**src/rtl/obi_mem_pkg.sv**
```systemverilog
// obi_mem_pkg: shared types and parameter limits for the OBI memory adapter
// Contents: resp_stage_t response pipeline entry, gnt_state_t grant FSM
// states, legal parameter ranges and the counter widths derived from them.
package obi_mem_pkg;

    localparam int unsigned GNT_STALL_MAX = 15;
    localparam int unsigned RESP_LAT_MIN  = 1;
    localparam int unsigned RESP_LAT_MAX  = 4;
    localparam int unsigned MAX_OUTST_MAX = 4;
    localparam int unsigned STALL_W       = $clog2(GNT_STALL_MAX + 1);
    localparam int unsigned OUTST_W       = $clog2(MAX_OUTST_MAX + 1);

    typedef struct packed {
        logic valid;
        logic err;
        logic we;
    } resp_stage_t;

    typedef enum logic [1:0] {
        ST_IDLE,
        ST_STALL,
        ST_GRANT
    } gnt_state_t;

endpackage

```
**src/rtl/obi_resp_pipe.sv**
```systemverilog
// obi_resp_pipe: fixed-latency response shift register with read data capture
// Ports:
//   clk_i, rst_i           clock, synchronous active-high reset
//   push, push_err, push_we transaction granted this cycle and its attributes
//   mem_rdata              macro read data, valid one cycle after the push
//   rvalid, err, rdata     response, DEPTH cycles after the push
module obi_resp_pipe
    import obi_mem_pkg::*;
#(
    parameter int unsigned DEPTH = 1
) (
    input  logic        clk_i,
    input  logic        rst_i,
    input  logic        push,
    input  logic        push_err,
    input  logic        push_we,
    input  logic [31:0] mem_rdata,
    output logic        rvalid,
    output logic        err,
    output logic [31:0] rdata
);

    resp_stage_t stage_q [DEPTH];
    resp_stage_t tail;
    logic [31:0] data;

    always_ff @(posedge clk_i) begin
        stage_q[0] <= rst_i ? '0 : resp_stage_t'{valid: push, err: push_err, we: push_we};
        for (int i = 1; i < DEPTH; i++) stage_q[i] <= rst_i ? '0 : stage_q[i-1];
    end

    // Macro data lands alongside stage 0; deeper pipes carry it next to the
    // matching stage so several outstanding reads keep their own words.
    if (DEPTH == 1) begin : g_direct
        assign data = mem_rdata;
    end else begin : g_hold
        logic [31:0] data_q [DEPTH-1:1];
        always_ff @(posedge clk_i) begin
            data_q[1] <= mem_rdata;
            for (int i = 2; i < DEPTH; i++) data_q[i] <= data_q[i-1];
        end
        assign data = data_q[DEPTH-1];
    end

    assign tail   = stage_q[DEPTH-1];
    assign rvalid = tail.valid && !rst_i;
    assign err    = rvalid && tail.err;
    assign rdata  = (rvalid && !tail.err && !tail.we) ? data : 32'b0;

endmodule

```
**src/rtl/obi_mem_adapter.sv**
```systemverilog
// obi_mem_adapter: OBI grant/response handshake in front of a single-port SRAM/ROM macro
// Ports:
//   clk_i, rst_i                       clock, synchronous active-high reset
//   req_i, gnt_o                       core request / grant
//   addr_i, we_i, be_i, wdata_i        core request attributes, sampled on req_i & gnt_o
//   rvalid_o, rdata_o, err_o           core response
//   mem_req_o, mem_we_o, mem_be_o,
//   mem_addr_o, mem_wdata_o            macro access, driven in the grant cycle
//   mem_rdata_i                        macro read data, one cycle after mem_req_o
module obi_mem_adapter
    import obi_mem_pkg::*;
#(
    parameter logic [31:0] ADDR_BASE = 32'h0000_0000,
    parameter int unsigned MEM_WORDS = 1024,
    parameter int unsigned GNT_STALL = 0,
    parameter int unsigned RESP_LAT  = 1,
    parameter int unsigned MAX_OUTST = 2,
    localparam int unsigned AW = $clog2(MEM_WORDS)
) (
    input  logic          clk_i,
    input  logic          rst_i,
    input  logic          req_i,
    output logic          gnt_o,
    input  logic [31:0]   addr_i,
    input  logic          we_i,
    input  logic [3:0]    be_i,
    input  logic [31:0]   wdata_i,
    output logic          rvalid_o,
    output logic [31:0]   rdata_o,
    output logic          err_o,
    output logic          mem_req_o,
    output logic          mem_we_o,
    output logic [3:0]    mem_be_o,
    output logic [AW-1:0] mem_addr_o,
    output logic [31:0]   mem_wdata_o,
    input  logic [31:0]   mem_rdata_i
);

    gnt_state_t         state_q, state_d;
    logic [STALL_W-1:0] cnt_q, cnt_d;
    logic [OUTST_W-1:0] outst_q;
    logic [31:0]        off;
    logic               room, gnt, addr_err;

    // Unsigned offset: addresses below ADDR_BASE wrap high and fail the range test.
    assign off      = addr_i - ADDR_BASE;
    assign addr_err = (addr_i[1:0] != 2'b00) || ((off >> (AW + 2)) != 32'd0);
    assign room     = outst_q < OUTST_W'(MAX_OUTST);

    // GRANT behaves like IDLE so a held request can be granted back to back.
    always_comb begin
        state_d = state_q;
        cnt_d   = cnt_q;
        gnt     = 1'b0;
        case (state_q)
            ST_STALL: begin
                if (!req_i) begin
                    state_d = ST_IDLE;
                end else if (cnt_q != '0) begin
                    cnt_d = cnt_q - STALL_W'(1);
                end else begin
                    gnt     = room;
                    state_d = room ? ST_GRANT : ST_IDLE;
                end
            end
            default: begin
                state_d = ST_IDLE;
                if (req_i && GNT_STALL == 0) begin
                    gnt     = room;
                    state_d = room ? ST_GRANT : ST_IDLE;
                end else if (req_i) begin
                    cnt_d   = STALL_W'(GNT_STALL - 1);
                    state_d = ST_STALL;
                end
            end
        endcase
    end

    always_ff @(posedge clk_i) begin
        state_q <= rst_i ? ST_IDLE : state_d;
        cnt_q   <= rst_i ? '0 : cnt_d;
        outst_q <= rst_i ? '0 : outst_q + OUTST_W'(gnt_o) - OUTST_W'(rvalid_o);
    end

    always_ff @(posedge clk_i) begin
        if (!rst_i) begin
            assert (outst_q <= OUTST_W'(MAX_OUTST));
            assert (GNT_STALL <= GNT_STALL_MAX && RESP_LAT >= RESP_LAT_MIN &&
                    RESP_LAT <= RESP_LAT_MAX && MAX_OUTST >= 1 &&
                    MAX_OUTST <= MAX_OUTST_MAX && MEM_WORDS >= 2);
        end
    end

    assign gnt_o       = gnt && !rst_i;
    assign mem_req_o   = gnt_o && !addr_err;
    assign mem_we_o    = mem_req_o && we_i;
    assign mem_be_o    = mem_req_o ? be_i : 4'b0;
    assign mem_addr_o  = mem_req_o ? off[2 +: AW] : '0;
    assign mem_wdata_o = mem_req_o ? wdata_i : 32'b0;

    obi_resp_pipe #(
        .DEPTH(RESP_LAT)
    ) u_resp (
        .clk_i    (clk_i),
        .rst_i    (rst_i),
        .push     (gnt_o),
        .push_err (addr_err),
        .push_we  (we_i),
        .mem_rdata(mem_rdata_i),
        .rvalid   (rvalid_o),
        .err      (err_o),
        .rdata    (rdata_o)
    );

endmodule
```
**config.mk**
```make
export PLATFORM = ihp-sg13g2
export DESIGN_NAME = obi_mem_adapter
export DESIGN_NICKNAME = d
export VERILOG_FILES = /design/src/rtl/obi_mem_pkg.sv /design/src/rtl/obi_resp_pipe.sv /design/src/rtl/obi_mem_adapter.sv
export SDC_FILE = /design/constraint.sdc
export NUM_CORES = 1
export LEC_CHECK = 0
export BUFFER_PORTS_ARGS = -buffer_cell sg13g2_buf_2
export CORE_AREA = 20 20 99 102
export DETAILED_ROUTE_END_ITERATION = 10
export DIE_AREA = 0 0 119 122
export MAX_ROUTING_LAYER = Metal4
export PLACE_DENSITY_LB_ADDON = 0.12
export SYNTH_ARGS = -nofsm -noshare
export SYNTH_HDL_FRONTEND = slang
export SYNTH_SLANG_ARGS = --single-unit
```
**constraint.sdc**
```tcl
create_clock -name clk_i -period 0.9 [get_ports clk_i]
set_input_delay 0.09 -clock clk_i [delete_from_list [all_inputs] [get_ports clk_i]]
set_output_delay 0.09 -clock clk_i [all_outputs]
set_load 0.01 [all_outputs]
```
**ihp-sg13g2_excerpts/config.mk**
```make
# From ihp-sg13g2/config.mk (excerpt)
# A value set with ?= is a default, which the design's own settings replace.
export DONT_USE_CELLS += \
sg13g2_lgcp_1 \
sg13g2_sighold \
sg13g2_slgcp_1 \
sg13g2_dfrbp_2
export IO_PLACER_V ?= Metal2
export IO_PLACER_H ?= Metal3
export MIN_ROUTING_LAYER    ?= Metal2
export MAX_ROUTING_LAYER    ?= Metal5
```
**ihp-sg13g2_excerpts/tech.lef**
```lef
# From ihp-sg13g2/lef/sg13g2_tech.lef (excerpt)
LAYER Metal2
  TYPE ROUTING ;
  DIRECTION VERTICAL ;
  PITCH 0.48 ;
  WIDTH 0.20 ;
END Metal2
LAYER Metal3
  TYPE ROUTING ;
  DIRECTION HORIZONTAL ;
  PITCH 0.42 ;
  WIDTH 0.20 ;
END Metal3
LAYER Metal4
  TYPE ROUTING ;
  DIRECTION VERTICAL ;
  PITCH 0.48 ;
  WIDTH 0.20 ;
END Metal4
LAYER Metal5
  TYPE ROUTING ;
  DIRECTION HORIZONTAL ;
  PITCH 0.42 ;
  WIDTH 0.20 ;
END Metal5
# From ihp-sg13g2/lef/sg13g2_stdcell.lef (excerpt)
SITE CoreSite
  CLASS CORE ;
  SIZE 0.48 BY 3.78 ;
END CoreSite
```
**ihp-sg13g2_excerpts/setRC.tcl**
```tcl
# From ihp-sg13g2/setRC.tcl (excerpt)
# kohm/um and pF/um, for estimates until the routed wires are extracted.
set_layer_rc -layer Metal2 -resistance 2.53519E-03 -capacitance 1.69121E-04
set_layer_rc -layer Metal3 -resistance 1.54329E-03 -capacitance 1.82832E-04
set_layer_rc -layer Metal4 -resistance 6.31424E-04 -capacitance 1.66454E-04
set_layer_rc -layer Metal5 -resistance 6.84051E-04 -capacitance 8.57431E-05
set_wire_rc -signal -resistance 2.07259E-03 -capacitance 1.73072E-04
set_wire_rc -clock -resistance 2.48603E-03 -capacitance 1.44812E-04
```
**ihp-sg13g2_excerpts/cells.lib**
```liberty
/* Excerpt of the cell library that the flow read, with its values unchanged. It holds, for a
   selection of cell families, the type with the most instances after synthesis (run 1). It also
   covers part of the worst setup path after synthesis (run 1). Delay tables are given for some arcs
   of that path, cut to the rows and columns near its slews and loads. Other cells, attributes and
   tables are omitted. */
/* ihp-sg13g2/lib/sg13g2_stdcell_typ_1p20V_25C.lib */
library (sg13g2_stdcell_typ_1p20V_25C) {
  delay_model : table_lookup;
  capacitive_load_unit (1,pf);
  leakage_power_unit : "1pW";
  time_unit : "1ns";
  voltage_unit : "1V";
  nom_temperature : 25;
  nom_voltage : 1.2;
  operating_conditions (sg13g2_stdcell_typ_1p20V_25C) {
    process : 1;
    temperature : 25;
    voltage : 1.2;
  }
  lu_table_template (TIMING_DELAY_7x7ds1) {
    variable_1 : input_net_transition;
    variable_2 : total_output_net_capacitance;
  }
  cell (sg13g2_and3_1) {
    area : 12.7008;
    cell_leakage_power : 146.662;
    pin (X) {
      direction : "output";
      function : "(A*B*C)";
      max_capacitance : 0.3;
      timing () {
        related_pin : "C";
        timing_sense : positive_unate;
        timing_type : combinational;
        cell_rise (TIMING_DELAY_7x7ds1) {
          index_1 ("0.0186, 0.0966");
          index_2 ("0.001, 0.0234, 0.039");
          values ( \
            "0.102966, 0.178324, 0.22243", \
            "0.132, 0.208011, 0.252019" \
          );
        }
      }
    }
    pin (A) {
      direction : "input";
      capacitance : 0.00253572;
    }
    pin (B) {
      direction : "input";
      capacitance : 0.00251441;
    }
    pin (C) {
      direction : "input";
      capacitance : 0.00252248;
    }
  }
  cell (sg13g2_buf_1) {
    area : 7.2576;
    cell_leakage_power : 110.317;
    pin (X) {
      direction : "output";
      function : "A";
      max_capacitance : 0.3;
    }
    pin (A) {
      direction : "input";
      capacitance : 0.00226339;
    }
  }
  cell (sg13g2_buf_8) {
    area : 23.5872;
    pin (X) {
      direction : "output";
      function : "A";
      max_capacitance : 2.4;
      timing () {
        related_pin : "A";
        timing_sense : positive_unate;
        timing_type : combinational;
        cell_rise (TIMING_DELAY_7x7ds1) {
          index_1 ("0.0186, 0.0966");
          index_2 ("0.001, 0.1872, 0.312");
          values ( \
            "0.0558704, 0.128711, 0.172578", \
            "0.0936785, 0.167695, 0.211413" \
          );
        }
      }
    }
    pin (A) {
      direction : "input";
      capacitance : 0.00856578;
    }
  }
  cell (sg13g2_nand4_1) {
    area : 10.8864;
    pin (Y) {
      direction : "output";
      function : "!(A*B*C*D)";
      max_capacitance : 0.3;
      timing () {
        related_pin : "D";
        timing_sense : negative_unate;
        timing_type : combinational;
        cell_fall (TIMING_DELAY_7x7ds1) {
          index_1 ("0.0966, 0.174, 0.3294");
          index_2 ("0.001, 0.0234");
          values ( \
            "0.108794, 0.289985", \
            "0.1265, 0.313436", \
            "0.15249, 0.354015" \
          );
        }
      }
    }
    pin (A) {
      direction : "input";
      capacitance : 0.00287103;
    }
    pin (B) {
      direction : "input";
      capacitance : 0.00301034;
    }
    pin (C) {
      direction : "input";
      capacitance : 0.00302907;
    }
    pin (D) {
      direction : "input";
      capacitance : 0.00299934;
    }
  }
  cell (sg13g2_nor2_2) {
    area : 10.8864;
    pin (Y) {
      direction : "output";
      function : "!(A+B)";
      max_capacitance : 0.3;
      timing () {
        related_pin : "A";
        timing_sense : negative_unate;
        timing_type : combinational;
        cell_rise (TIMING_DELAY_7x7ds1) {
          index_1 ("0.0966, 0.174, 0.3294");
          index_2 ("0.001, 0.0234");
          values ( \
            "0.0627281, 0.136898", \
            "0.0745904, 0.16073", \
            "0.0886413, 0.198483" \
          );
        }
      }
    }
    pin (A) {
      direction : "input";
      capacitance : 0.00580332;
    }
    pin (B) {
      direction : "input";
      capacitance : 0.00560432;
    }
  }
  cell (sg13g2_nor4_1) {
    area : 10.8864;
    cell_leakage_power : 99.7618;
    pin (Y) {
      direction : "output";
      function : "!(A+B+C+D)";
      max_capacitance : 0.3;
    }
    pin (A) {
      direction : "input";
      capacitance : 0.00298675;
    }
    pin (B) {
      direction : "input";
      capacitance : 0.003003;
    }
    pin (C) {
      direction : "input";
      capacitance : 0.00297233;
    }
    pin (D) {
      direction : "input";
      capacitance : 0.00283259;
    }
  }
}
```
# Word-level counts from Yosys, hierarchy flattened

Memory sizes are Yosys's and may differ from the RTL's.
Index checks and enable logic that the tools add are counted.

Reduce and logical (&&, ||, !) cells: 16
Equality and inequality tests: 2
Order comparisons: 1
Muxes and demuxes: 14
Add/sub/neg operators: 3

Operators with widths:

| operator                                            | number |
|---|---|
| 2-to-1 mux 32 bit                                   | 2 |
| nonzero test 32 bit                                 | 1 |
| 2-to-1 mux 10 bit                                   | 1 |
| 2-to-1 mux 2 bit                                    | 5 |
| logical AND 1 bit                                   | 7 |
| zero test 1 bit                                     | 4 |
| 2-to-1 mux 1 bit                                    | 4 |
| 2-to-1 mux 4 bit                                    | 1 |
| nonzero test 4 bit                                  | 1 |
| subtractor 4 x 1 -> 4 bit, second input constant    | 1 |
| adder 3 x 1 -> 3 bit                                | 1 |
| < comparator 3 x 2 -> 1 bit, second input constant  | 1 |
| 2-to-1 mux 3 bit                                    | 1 |
| != test 3 bit, second input constant                | 1 |
| AND reduction 3 bit                                 | 1 |
| subtractor 3 x 1 -> 3 bit                           | 1 |
| equality test 2 x 1 -> 1 bit, second input constant | 1 |
| nonzero test 2 bit                                  | 1 |
| logical OR 1 bit                                    | 1 |

Bits in registers: 9
RAM bits: 3
Output and inout bits: 83
Memories: 1
Bits of input ports: 104

Memories:

| memory         | words | bits a word | read ports | clocked after memory_dff | write ports | line                | RTL |
|---|---|---|---|---|---|---|---|
| u_resp.stage_q | 1     | 3           | 1          | 0                        | 1           | obi_resp_pipe.sv:23 | `resp_stage_t stage_q [DEPTH];` |

# Longest topological paths before layout

Gate-level depths: netlist (run 1).

Word-level depth: 7
Depth in mapped cells: 6
Depth with buffers taken out: 4

# Hierarchy

Synthesis (run 1) repeated with hierarchy kept, for this count alone.

Cells, all modules: 171
Area, all modules: 2275.3 um^2

Modules (own cells, without submodules):

| module          | area each (um^2) | instances | cells an instance |
|---|---|---|---|
| obi_resp_pipe   | 1150.3           | 1         | 84 |
| obi_mem_adapter | 1124.9           | 1         | 87 |

# Least setup slack after synthesis (run 1)

Ideal clock, no wire load.

Path type: input port to output port
Start: in addr_i[1]
End: out mem_wdata_o[13]
Arrival time: 0.821 ns
Buffers on the path: 2
Stages: 6
Path slack: -0.011 ns
Required time: 0.810 ns
Cell sequence: nor4_1 nand4_1 nor2_2 buf_4 buf_8 and3_1

Word-level cells in the longest chain between the ends: 5

RTL lines:

| item               | line                  | RTL |
|---|---|---|
| start, declared    | obi_mem_adapter.sv:24 | `input logic [31:0] addr_i,` |
| nonzero test 2 bit | obi_mem_adapter.sv:47 | `assign addr_err = (addr_i[1:0] != 2'b00) \|\| ((off >> (AW + 2)) != 32'd0);` |
| logical OR 1 bit   | obi_mem_adapter.sv:47 |  |
| zero test 1 bit    | obi_mem_adapter.sv:95 | `assign mem_req_o = gnt_o && !addr_err;` |
| logical AND 1 bit  | obi_mem_adapter.sv:95 |  |
| 2-to-1 mux 32 bit  | obi_mem_adapter.sv:99 | `assign mem_wdata_o = mem_req_o ? wdata_i : 32'b0;` |
| end, declared      | obi_mem_adapter.sv:35 | `output logic [31:0] mem_wdata_o,` |

No other way between the ends.

# Worst setup path in the final report (run 1)

Start: reg outst_q[1]
End: out mem_wdata_o[15]

Word-level cells in the longest chain between the ends: 7

RTL lines:

| item                            | line                  | RTL |
|---|---|---|
| start, declared                 | obi_mem_adapter.sv:41 | `logic [OUTST_W-1:0] outst_q;` |
| start signal, assigned          | obi_mem_adapter.sv:82 | `outst_q <= rst_i ? '0 : outst_q + OUTST_W'(gnt_o) - OUTST_W'(rvalid_o);` |
| < comparator 3 x 2 -> 1 bit (*) | obi_mem_adapter.sv:48 | `assign room = outst_q < OUTST_W'(MAX_OUTST);` |
| 2-to-1 mux 1 bit                | obi_mem_adapter.sv:59 | `end else if (cnt_q != '0) begin` |
| 2-to-1 mux 1 bit                | obi_mem_adapter.sv:57 | `if (!req_i) begin` |
| 2-to-1 mux 1 bit (*)            | obi_mem_adapter.sv:55 | `case (state_q)` |
| logical AND 1 bit (*)           | obi_mem_adapter.sv:94 | `assign gnt_o = gnt && !rst_i;` |
| logical AND 1 bit (*)           | obi_mem_adapter.sv:95 |  |
| 2-to-1 mux 32 bit (*)           | obi_mem_adapter.sv:99 |  |

Every way passes the cells marked *; elsewhere a longest branch is shown, timed or not.

# Cells and area after synthesis (run 1), for the excerpt's cell types

Cells by type:

| cell             | number | area of all instances (um^2) |
|---|---|---|
| and3_1           | 47     | 596.9 |
| buf_1            | 9      | 65.3 |
| nor4_1           | 7      | 76.2 |
| buf_8            | 1      | 23.6 |
| nand4_1          | 1      | 10.9 |
| nor2_2           | 1      | 10.9 |
| other types (16) | 65     | 852.8 |
| all cells        | 131    | 1636.6 |

# Worst setup path after synthesis (run 1), arc by arc

Ideal clock, no wire load.

Path type: input port to output port
Arrival at the input port: 0.0900 ns

Arcs:

| cell    | arc  | edge in and out | slew at the input (ns) | load capacitance (pF) | cell delay (ns) | output arrival (ns) |
|---|---|---|---|---|---|---|
| nor4_1  | A->Y | fall->rise      | 0.0000                 | 0.0031                | 0.1351          | 0.2251 |
| nand4_1 | D->Y | rise->fall      | 0.1148                 | 0.0058                | 0.1525          | 0.3776 |
| nor2_2  | A->Y | fall->rise      | 0.1102                 | 0.0115                | 0.1005          | 0.4780 |
| buf_4   | A->X | rise->rise      | 0.0728                 | 0.0319                | 0.1253          | 0.6034 |
| buf_8   | A->X | rise->rise      | 0.0502                 | 0.0258                | 0.0809          | 0.6843 |
| and3_1  | C->X | rise->rise      | 0.0277                 | 0.0100                | 0.1367          | 0.8210 |

Arrival time: 0.8210 ns
Required time: 0.8100 ns
Path slack: -0.0110 ns

==> results of run 1 <==
[through the flow]
stage / instance area [sq um] / setup slack, ns / util / hold slack (ns)
floorplan: 1680 / 0.00297 / - / 0.180
global placement: 3660 / -0.212 / 0.616 / 0.255
detailed placement: 3680 / -0.278 / 0.618 / 0.254
CTS: 3990 / -0.216 / 0.670 / 0.0894
global route: 4310 / -0.269 / 0.723 / 0.0860
finish: 4310 / -0.217 / 0.723 / 0.0897
[power by group through the flow]
stage	combinational (mW)	sequential, mW	clock, mW
after floorplan	0.100	0.409	0
after global placement	0.336	0.409	0
after detailed placement	0.344	0.409	0
after CTS	0.415	0.407	0.186
after global routing	0.504	0.412	0.199
final	0.478	0.410	0.185
[worst reg2reg max path: stages (launching register included)]
cell      delay (ns)
dfrbpq_2        0.19
nor4_2          0.14
buf_2           0.12
buf_8           0.09
buf_16          0.08
buf_8           0.06
buf_8           0.06
mux2_1          0.16
a21oi_2         0.07
[cells in the final DEF, fill, tap and decap left out]
master,count
xor2_1,1
dfrbpq_2,2
or3_1,2
inv_2,1
nor4_1,3
inv_1,1
mux2_1,1
nand4_1,1
buf_2,188
nor2b_1,1
tiehi,6
buf_16,10
xnor2_1,1
a21oi_1,1
o21ai_1,1
buf_1,12
nor2_2,2
a21oi_2,1
dfrbpq_1,4
nor4_2,5
and2_1,34
nor2_1,3
and3_1,47
buf_4,3
nand2_1,3
buf_8,18
[kinds of logic (layout without fill, tap and decap cells)]
group / after synthesis / after routing / synth area share
buf+inv: 17 / 233 / 0.0920
compound gates: 3 / 3 / 0.0166
xor+xnor: 2 / 2 / 0.0177
flops: 6 / 6 / 0.180
other cells: 1 / 6 / 0.00443
simple gates: 101 / 101 / 0.678
mux: 1 / 1 / 0.0111
[per-layer routing]
layer   up-vias  routed length, microns
Metal5        -                       0
Metal3       14                    4270
Metal2      698                    5390
Metal1      893                       -
Metal4        0                      80
[registers in the layout (all words and copies together) (netlist names)]
register and count:
u_resp.stage_q 3, outst_q 3
[synthesized netlist by cell type]
cell | n | area share
xnor2_1 | 1 | 0.0089
inv_1 | 2 | 0.0067
buf_4 | 1 | 0.0089
nor4_2 | 1 | 0.013
nor2b_1 | 1 | 0.0055
buf_2 | 4 | 0.022
o21ai_1 | 1 | 0.0055
buf_8 | 1 | 0.014
mux2_1 | 1 | 0.011
nand2_1 | 3 | 0.013
dfrbpq_1 | 6 | 0.18
a21oi_1 | 2 | 0.011
nor2_1 | 4 | 0.018
nor2_2 | 1 | 0.0067
xor2_1 | 1 | 0.0089
nor4_1 | 7 | 0.047
and2_1 | 34 | 0.19
or3_1 | 2 | 0.016
and3_1 | 47 | 0.36
nand4_1 | 1 | 0.0067
tiehi | 1 | 0.0044
buf_1 | 9 | 0.040
[final cells by class]
type	instances	area (sq um)
clock buffer	3	43.5
tie	6	43.5
fill	295	1650
inverter	2	12.7
multi-input combinational	107	1240
sequential	6	298
timing repair buffer	228	2670
[final timing paths]
kind                                 start                    to  slack, ns  cells past startpoint
worst max-delay path            outst_q[1]       mem_wdata_o[15]      -0.22                      7
worst min-delay path                  we_i  u_resp.stage_q[0][0]       0.09                      2
worst max register to register  outst_q[1]            outst_q[1]      -0.19                      8
worst min register to register  outst_q[0]            outst_q[1]       0.41                      2
[what timing repair did]
action                     in CTS  in global routing
setup endpoints to repair      82                 84
resized for setup              23                 28
setup buffers                   4                  5
pin swaps                      25                 40
gates cloned                    0                  0
==> impl_metrics.env, run 1 <==
export IMPL_instances_no_fill=352
export IMPL_ys_warn_count=1
export IMPL_routed_wl_microns=9740
export IMPL_ys_seq_elements=6
export IMPL_finalSetupViolations=83
export IMPL_combPwrFrac=0.446
export IMPL_drive_gt1_frac=0.653
export IMPL_drv_cap=0
export IMPL_startpoint_type="register"
export IMPL_worst_path_max_delay_cell="dfrbpq_2"
export IMPL_path_buf_inv=5
export IMPL_ir_worst_vdd_uv=1450
export IMPL_slew_violations=0
export IMPL_syn_cell_area_sq_um=1640
export IMPL_gp_congestion=0.839
export IMPL_slew_headroom=0.938
export IMPL_worst_setup_path_end_kind="primary output"
export IMPL_cts_tree="done"
export IMPL_p_switching_mw=0.232
export IMPL_use_metal2=0.213
export IMPL_worstPathCellList="nor4_2 > buf_2 > buf_8 > buf_16 > buf_16 > and3_1 > buf_2"
export IMPL_cts_root_buf="buf_4"
export IMPL_clk_pin_slew_ns=0.03
export IMPL_antenna_found_initial=0
export IMPL_dp_hpwl_microns=8600
export IMPL_n_antenna_cell=0
export IMPL_grt_busiest_layer="Metal2"
export IMPL_taps=0
export IMPL_worstHoldPathType="primary input to register"
export IMPL_use_metal4=0
export IMPL_critPathKind="register to primary output"
export IMPL_numCtsBuffers=3
export IMPL_routedWlPerCell_microns=27.7
export IMPL_p_sw_frac=0.216
export IMPL_core_area_sq_um=5950
export IMPL_metal3_usage=0.136
export IMPL_cts_sinks=6
export IMPL_grt_total_usage=0.119
export IMPL_rows=20
export IMPL_fin_worst_skew_ns=0.00391
export IMPL_setup_slack_ns=-0.217
export IMPL_cts_buffer_depth=2
export IMPL_post_route_period_util=1.24
export IMPL_detail_route_antenna_nets=0
export IMPL_die_h_microns=122
export IMPL_critical_path_max_fanout=5
export IMPL_grt_pass1_wl_microns=12900
export IMPL_placed_cells=343
export IMPL_max_freq_mhz=895
export IMPL_rsz0062_at_grt="yes"
export IMPL_hold_viol=0
export IMPL_crit_required_ns=0.81
export IMPL_synth_avg_cell_area_sq_um=12.5
export IMPL_avgViaCountPerCell=4.56
export IMPL_yosysSeqAreaShare=0.180
export IMPL_setup_tns_ns=-12.43
export IMPL_p_leak_nw=155
export IMPL_powerDensity_nw_per_um2=249
export IMPL_period_minus_slack_ns=1.12
export IMPL_drc_errors=0
export IMPL_grt_pass1_vias=1680
export IMPL_io_buffers=186
export IMPL_htree_levels=1
export IMPL_drtPass1Iterations=4
export IMPL_ios=187
export IMPL_drtIter0Drc=40
export IMPL_syn_inst=131
export IMPL_violations="setup timing"
export IMPL_synth_cell_types=22
export IMPL_drv_fanout=0
export IMPL_grt_max_degree=9
export IMPL_initial_core_util=0.275
export IMPL_critPathTopFamily="buffers and inverters"
export IMPL_outcome="finished with violations"
export IMPL_grt_overflow_total=0
export IMPL_clkLatencyLatePin_ns=0.16
export IMPL_power_total_mw=1.07
export IMPL_critPathArrivalTime_ns=1.03
export IMPL_die_width_microns=119
export IMPL_slowest_delay_ns=0.19
export IMPL_tightest_slew_ns=0.155
export IMPL_area_delta_synth_final_pct=163
export IMPL_p_int_mw=0.842
export IMPL_die_area_sq_um=14500
export IMPL_p_seq_frac=0.382
export IMPL_vias=1605
export IMPL_nets=458
export IMPL_cts_hold_buf=0
export IMPL_pwr_share_clk=0.172
Power figures use the tool's default switching activity.
==> inputs of run 2 (changes only) <==
--- a/config.mk
+++ b/config.mk
@@ -11,6 +11,7 @@
 export DIE_AREA = 0 0 119 122
 export MAX_ROUTING_LAYER = Metal4
 export PLACE_DENSITY_LB_ADDON = 0.12
+export REMOVE_ABC_BUFFERS = 1
 export SYNTH_ARGS = -nofsm -noshare
 export SYNTH_HDL_FRONTEND = slang
 export SYNTH_SLANG_ARGS = --single-unit
==> run 2 against run 1 <==
The run still ends with setup timing unresolved. Fmax up 0.42%. Register-to-register slack better by 0.12 ns. Final cell count increased by 1.1%. Non-clock buffer count rose by 4. Critical path type unchanged. Largest power group unchanged.
==> impl_metrics.env, run 2 (synthesis gave the netlist of run 1 again) <==
export IMPL_outcome="finished with violations"
export IMPL_violations="setup timing"
export IMPL_slew_violations=0
export IMPL_io_buffers=186
export IMPL_area_delta_synth_final_pct=154
export IMPL_top_regs="outst_q (3), u_resp.stage_q (3)"
export IMPL_worstPathCellList="nor4_2 > buf_2 > buf_8 > buf_1 > and3_1 > buf_2"
export IMPL_drv_fanout=0
export IMPL_finalSetupViolations=82
export IMPL_cts_sinks=6
export IMPL_detail_route_antenna_nets=0
export IMPL_worst_path_max_delay_cell="dfrbpq_1"
export IMPL_powerDensity_nw_per_um2=240
export IMPL_antenna_found_initial=0
export IMPL_worstHoldPathType="primary input to register"
export IMPL_routedWlPerCell_microns=27.7
export IMPL_rows=20
export IMPL_rsz0062_at_grt="yes"
export IMPL_grt_overflow_total=0
export IMPL_grt_max_degree=9
export IMPL_cts_buffer_depth=2
export IMPL_cts_root_buf="buf_4"
export IMPL_critPathArrivalTime_ns=1.02
export IMPL_initial_core_util=0.275
export IMPL_max_freq_mhz=899
export IMPL_fin_worst_skew_ns=0.000966
export IMPL_taps=0
export IMPL_ir_worst_vdd_uv=2780
export IMPL_grt_pass1_wl_microns=12700
export IMPL_period_minus_slack_ns=1.11
export IMPL_mostFrequentLayoutCell="buf_2"
export IMPL_die_area_sq_um=14500
export IMPL_gp_congestion=0.819
export IMPL_startpoint_type="register"
export IMPL_instances_no_fill=356
export IMPL_path_buf_inv=4
export IMPL_placed_cells=342
export IMPL_n_antenna_cell=0
export IMPL_critPathKind="register to primary output"
export IMPL_slowest_delay_ns=0.18
export IMPL_routed_wl_microns=9870
export IMPL_crit_required_ns=0.81
export IMPL_ios=187
export IMPL_die_width_microns=119
export IMPL_cts_tree="done"
export IMPL_drtIter0Drc=78
export IMPL_drv_cap=0
export IMPL_setup_slack_ns=-0.212
export IMPL_htree_levels=1
export IMPL_slew_headroom=0.941
export IMPL_drtPass1Iterations=4
export IMPL_setup_tns_ns=-11.93
export IMPL_cts_hold_buf=0
export IMPL_clk_pin_slew_ns=0.03
export IMPL_crit_top_cell="buf_2"
export IMPL_hold_viol=0
export IMPL_worst_setup_path_end_kind="primary output"
export IMPL_drc_errors=0
export IMPL_post_route_period_util=1.24
export IMPL_p_leak_nw=159
export IMPL_grt_pass1_vias=1648
export IMPL_final_cell_mix="buf_2, and3_1, and2_1, buf_8, buf_1"
export IMPL_clkLatencyLatePin_ns=0.16
export IMPL_nets=462
export IMPL_core_area_sq_um=5950
export IMPL_critical_path_max_fanout=7
export IMPL_drive_gt1_frac=0.654
export IMPL_grt_total_usage=0.118
export IMPL_critPathTopFamily="buffers and inverters"
export IMPL_numCtsBuffers=3
export IMPL_tightest_slew_ns=0.148
export IMPL_avgViaCountPerCell=4.55
export IMPL_vias=1619
export IMPL_die_h_microns=122
export IMPL_dp_hpwl_microns=8510
run 2: what timing repair did:
item                                    in CTS  in global routing
endpoints found under the setup margin      82                 84
pin swaps                                   43                 50
setup buffers                                5                  6
resized for setup                           32                 21
run 2: through the flow:
stage / total power, mW / hold slack (ns) / setup WS (ns) / utilization / cell area (sq um)
final: 1.00 / 0.0878 / -0.212 / 0.699 / 4160
after global routing: 1.05 / 0.0882 / -0.282 / 0.699 / 4160
after CTS: 0.970 / 0.0838 / -0.170 / 0.648 / 3860
after detailed placement: 0.729 / 0.252 / -0.219 / 0.598 / 3560
after global placement: 0.725 / 0.252 / -0.206 / 0.598 / 3560
after floorplan: 0.496 / 0.143 / -1.68 / - / 1530
run 2: worst paths after layout:
| path | start | to | slack (ns) | cells after the start |
|---|---|---|---|---|
| hold reg to reg | outst_q[2] | u_resp.stage_q[0][2] | 0.36 | 2 |
| hold / removal | we_i | u_resp.stage_q[0][0] | 0.09 | 2 |
| setup reg to reg | outst_q[1] | outst_q[1] | -0.07 | 5 |
| setup / recovery | outst_q[1] | mem_wdata_o[9] | -0.21 | 6 |
run 2: report_power, final:
group / total, mW / internal (mW) / switching [mW]
Sequential: 0.408 / 0.397 / 0.0117
Clock: 0.183 / 0.121 / 0.0616
Combinational: 0.409 / 0.263 / 0.146
Total: 1.00 / 0.781 / 0.219
run 2: cell type report:
type,instances,area [sq um]
timing repair buffer,232,2530
fill,297,1790
multi-input combinational,107,1240
sequential,6,298
clock buffer,3,43.5
tie,6,43.5
inverter,2,12.7
run 2: routing by layer:
layer	vias to the layer above	GRT usage	routed length, microns
Metal5	-	-	0
Metal4	0	0	140
Metal3	12	0.160	5320
Metal2	706	0.179	4410
Metal1	901	-	-
==> inputs of run 3 (changes only) <==
--- a/config.mk
+++ b/config.mk
@@ -5,10 +5,11 @@
 export SDC_FILE = /design/constraint.sdc
 export NUM_CORES = 1
 export LEC_CHECK = 0
+export ABC_AREA = 1
 export BUFFER_PORTS_ARGS = -buffer_cell sg13g2_buf_2
-export CORE_AREA = 20 20 99 102
+export CORE_AREA = 20 20 104 107
 export DETAILED_ROUTE_END_ITERATION = 10
-export DIE_AREA = 0 0 119 122
+export DIE_AREA = 0 0 124 127
 export MAX_ROUTING_LAYER = Metal4
 export PLACE_DENSITY_LB_ADDON = 0.12
 export REMOVE_ABC_BUFFERS = 1
==> run 3 against run 2 <==
The flow still finishes with violations (setup timing). Routed wire length up 6.7%. Fmax up 3.6%. Synthesized cell count up 53%. Clock power about the same. Via count up 13%. Critical path depth up 1. Sequential share of layout area down 1.2 points. Clock skew up 0.0022 ns. Utilization up 2.6 points. Critical endpoint is now rdata_o[26]. Largest power group unchanged. Highest routed layer unchanged.
==> impl_metrics.env, run 3 <==
export IMPL_tightest_slew_ns=0.161
export IMPL_violations="setup timing"
export IMPL_wl_metal4_microns=120
export IMPL_worstHoldPathType="primary input to register"
export IMPL_max_freq_mhz=931
export IMPL_routed_wl_microns=10500
export IMPL_timing_hold_ws_ns=0.114
export IMPL_critical_path_max_fanout=8
export IMPL_clkLatencyLatePin_ns=0.16
export IMPL_grt_pass1_vias=1897
export IMPL_taps=0
export IMPL_min_path_cells=3
export IMPL_slew_headroom=0.936
export IMPL_regToRegEndpoint="outst_q[0]"
export IMPL_syn_inst=200
export IMPL_area_delta_synth_final_pct=150
export IMPL_initial_core_util=0.291
export IMPL_grt_total_usage=0.118
export IMPL_die_h_microns=127
export IMPL_drv_cap=0
export IMPL_p_leak_nw=169
export IMPL_synth_avg_cell_area_sq_um=10.1
export IMPL_vias=1834
export IMPL_grt_max_degree=9
export IMPL_ys_warn_count=1
export IMPL_crit_required_ns=0.81
export IMPL_mostFrequentLayoutCell="buf_2"
export IMPL_cts_sinks=6
export IMPL_syn_cell_area_sq_um=2020
export IMPL_setup_slack_ns=-0.174
export IMPL_rr_worst_depth=7
export IMPL_synth_comb_area_leader="simple AND/OR/NAND/NOR gates"
export IMPL_synth_xor_area_share=0.0216
export IMPL_numCtsBuffers=3
export IMPL_clk_pin_slew_ns=0.03
export IMPL_io_buffers=186
export IMPL_worstPathCellList="nand2_2 > inv_2 > nand3b_1 > buf_8 > buf_16 > nor2b_1 > buf_2"
export IMPL_synth_commonest_cells="inv_1, nor3_1, nor2b_1"
export IMPL_synth_largest_area_cell="nor3_1"
export IMPL_grt_overflow_total=0
export IMPL_synthTopCellsByArea="nor3_1, nor2b_1, inv_1"
export IMPL_worst_path_max_delay_cell="dfrbpq_2"
export IMPL_die_width_microns=124
export IMPL_synth_ff_type="dfrbpq_1"
export IMPL_period_minus_slack_ns=1.07
export IMPL_drv_fanout=0
export IMPL_n_antenna_cell=0
export IMPL_synth_top_area_frac=0.175
export IMPL_final_cell_mix="buf_2, inv_1, nor3_2, buf_8, nor2b_1"
export IMPL_antenna_found_initial=0
export IMPL_min_to="u_resp.stage_q[0][0]"
export IMPL_worst_setup_path_end_kind="primary output"
export IMPL_core_area_sq_um=6950
export IMPL_outcome="finished with violations"
export IMPL_gp_congestion=0.796
export IMPL_critPathKind="register to primary output"
export IMPL_drc_errors=0
export IMPL_cts_root_buf="buf_4"
export IMPL_synth_cell_types=24
export IMPL_cts_tree="done"
export IMPL_drtPass1Iterations=4
export IMPL_timing_rr_start="outst_q[2]"
export IMPL_post_route_period_util=1.19
export IMPL_die_area_sq_um=15700
export IMPL_rows=22
export IMPL_muxShareOfSynthArea=0
export IMPL_powerDensity_nw_per_um2=285
export IMPL_dp_hpwl_microns=8830
export IMPL_metal3_length_microns=5280
export IMPL_hold_viol=0
export IMPL_ios=187
export IMPL_nets=534
export IMPL_slew_violations=0
export IMPL_fin_worst_skew_ns=0.00312
export IMPL_routedWlPerCell_microns=24.6
export IMPL_ir_worst_vdd_uv=2610
export IMPL_dpl_worst_slack_ns=-0.162
export IMPL_detail_route_antenna_nets=0
export IMPL_yosysSeqAreaShare=0.146
export IMPL_synth_simple_area_share=0.554
export IMPL_finalSetupViolations=82
export IMPL_critPathArrivalTime_ns=0.98
export IMPL_drive_gt1_frac=0.715
export IMPL_top_regs="outst_q (3), u_resp.stage_q (3)"
export IMPL_cts_buffer_depth=2
export IMPL_synth_most_common_cell="inv_1"
export IMPL_startpoint_type="register"
export IMPL_slowest_delay_ns=0.19
export IMPL_metal2_length_microns=5130
export IMPL_rrSetupSlack_ns=-0.01
export IMPL_rsz0062_at_grt="yes"
export IMPL_htree_levels=1
export IMPL_avgViaCountPerCell=4.29
export IMPL_grt_pass1_wl_microns=14200
export IMPL_ys_seq_elements=6
export IMPL_setup_tns_ns=-11.22
export IMPL_synth_compound_area_frac=0.00449
export IMPL_drtIter0Drc=30
export IMPL_worstHoldStart="we_i"
export IMPL_cts_hold_buf=0
## run 3: changes by cell type in the layout (fill, tap and decap cells not counted), sizes merged, moves of 2 or more
cell   change
a21oi      -2
and2      -33
and3      -47
buf        +4
inv       +54
nand2      +4
nand3      +2
nor2      +13
nor2b     +33
nor3      +50
nor4       -7
or3        -2
## run 3: final cells by class
cell class / count / area, sq um
tie cells: 6 / 43.5
inverters: 56 / 312
repair buffers: 236 / 2800
flip-flops and latches: 6 / 298
clock buffers: 3 / 43.5
multi-input cells: 121 / 1540
fillers: 351 / 1910
## run 3: power by group
part / total [mW] / internal [mW] / switching (mW)
Clock: 0.185 / 0.121 / 0.0635
Combinational: 0.810 / 0.506 / 0.304
Sequential: 0.439 / 0.420 / 0.0187
## run 3: metrics by stage
step	cells	cell area (sq um)	util	total power, mW
2_1_floorplan	189	1820	-	0.659
6_report	428	5040	0.725	1.43
4_1_cts	426	4370	0.630	1.26
3_5_place_dp	409	3860	0.555	0.946
5_1_grt	428	5040	0.725	1.51
3_3_place_gp	409	3860	0.555	0.936
## run 3: logic make-up (layout without fill, tap and decap cells)
| group | after synthesis | count (layout) |
|---|---|---|
| buffers and inverters | 72 | 295 |
| other | 1 | 6 |
| xor gates and xnor gates | 3 | 3 |
| and+or+nand+nor | 117 | 117 |
| AOI/OAI and AO/OA | 1 | 1 |
| DFF | 6 | 6 |
## run 3: timing repair
action / 4_1_cts / 5_1_grt
pin swaps: 13 / 27
setup buffers: 14 / 5
setup endpoints to repair: 81 / 85
gates resized for setup: 50 / 73
## run 3: worst max path at each step
stage | start | endpoint | cells after the start | slack (ns)
after global placement | addr_i[30] | mem_wdata_o[25] | 7 | -0.14
after CTS | outst_q[2] | mem_wdata_o[2] | 6 | -0.14
after global routing | u_resp.stage_q[0][2] | rdata_o[26] | 7 | -0.24
final | u_resp.stage_q[0][2] | rdata_o[26] | 7 | -0.17
after floorplan | addr_i[14] | mem_addr_o[0] | 5 | -1.21
after detailed placement | addr_i[14] | mem_addr_o[9] | 9 | -0.16
## run 3: worst max-delay path: cells and delay by family, from the launching register on
| family | cells | cell delay (ns) |
|---|---|---|
| buffers and inverters | 4 | 0.36 |
| flip-flops | 1 | 0.19 |
| AND/OR/NAND/NOR | 3 | 0.28 |
## run 3: metal layers
| metal | up-vias | track usage | share of wire |
|---|---|---|---|
| Metal5 | - | - | 0 |
| Metal4 | 0 | 0 | 0.011 |
| Metal3 | 14 | 0.152 | 0.50 |
| Metal2 | 765 | 0.189 | 0.49 |
| Metal1 | 1055 | - | - |
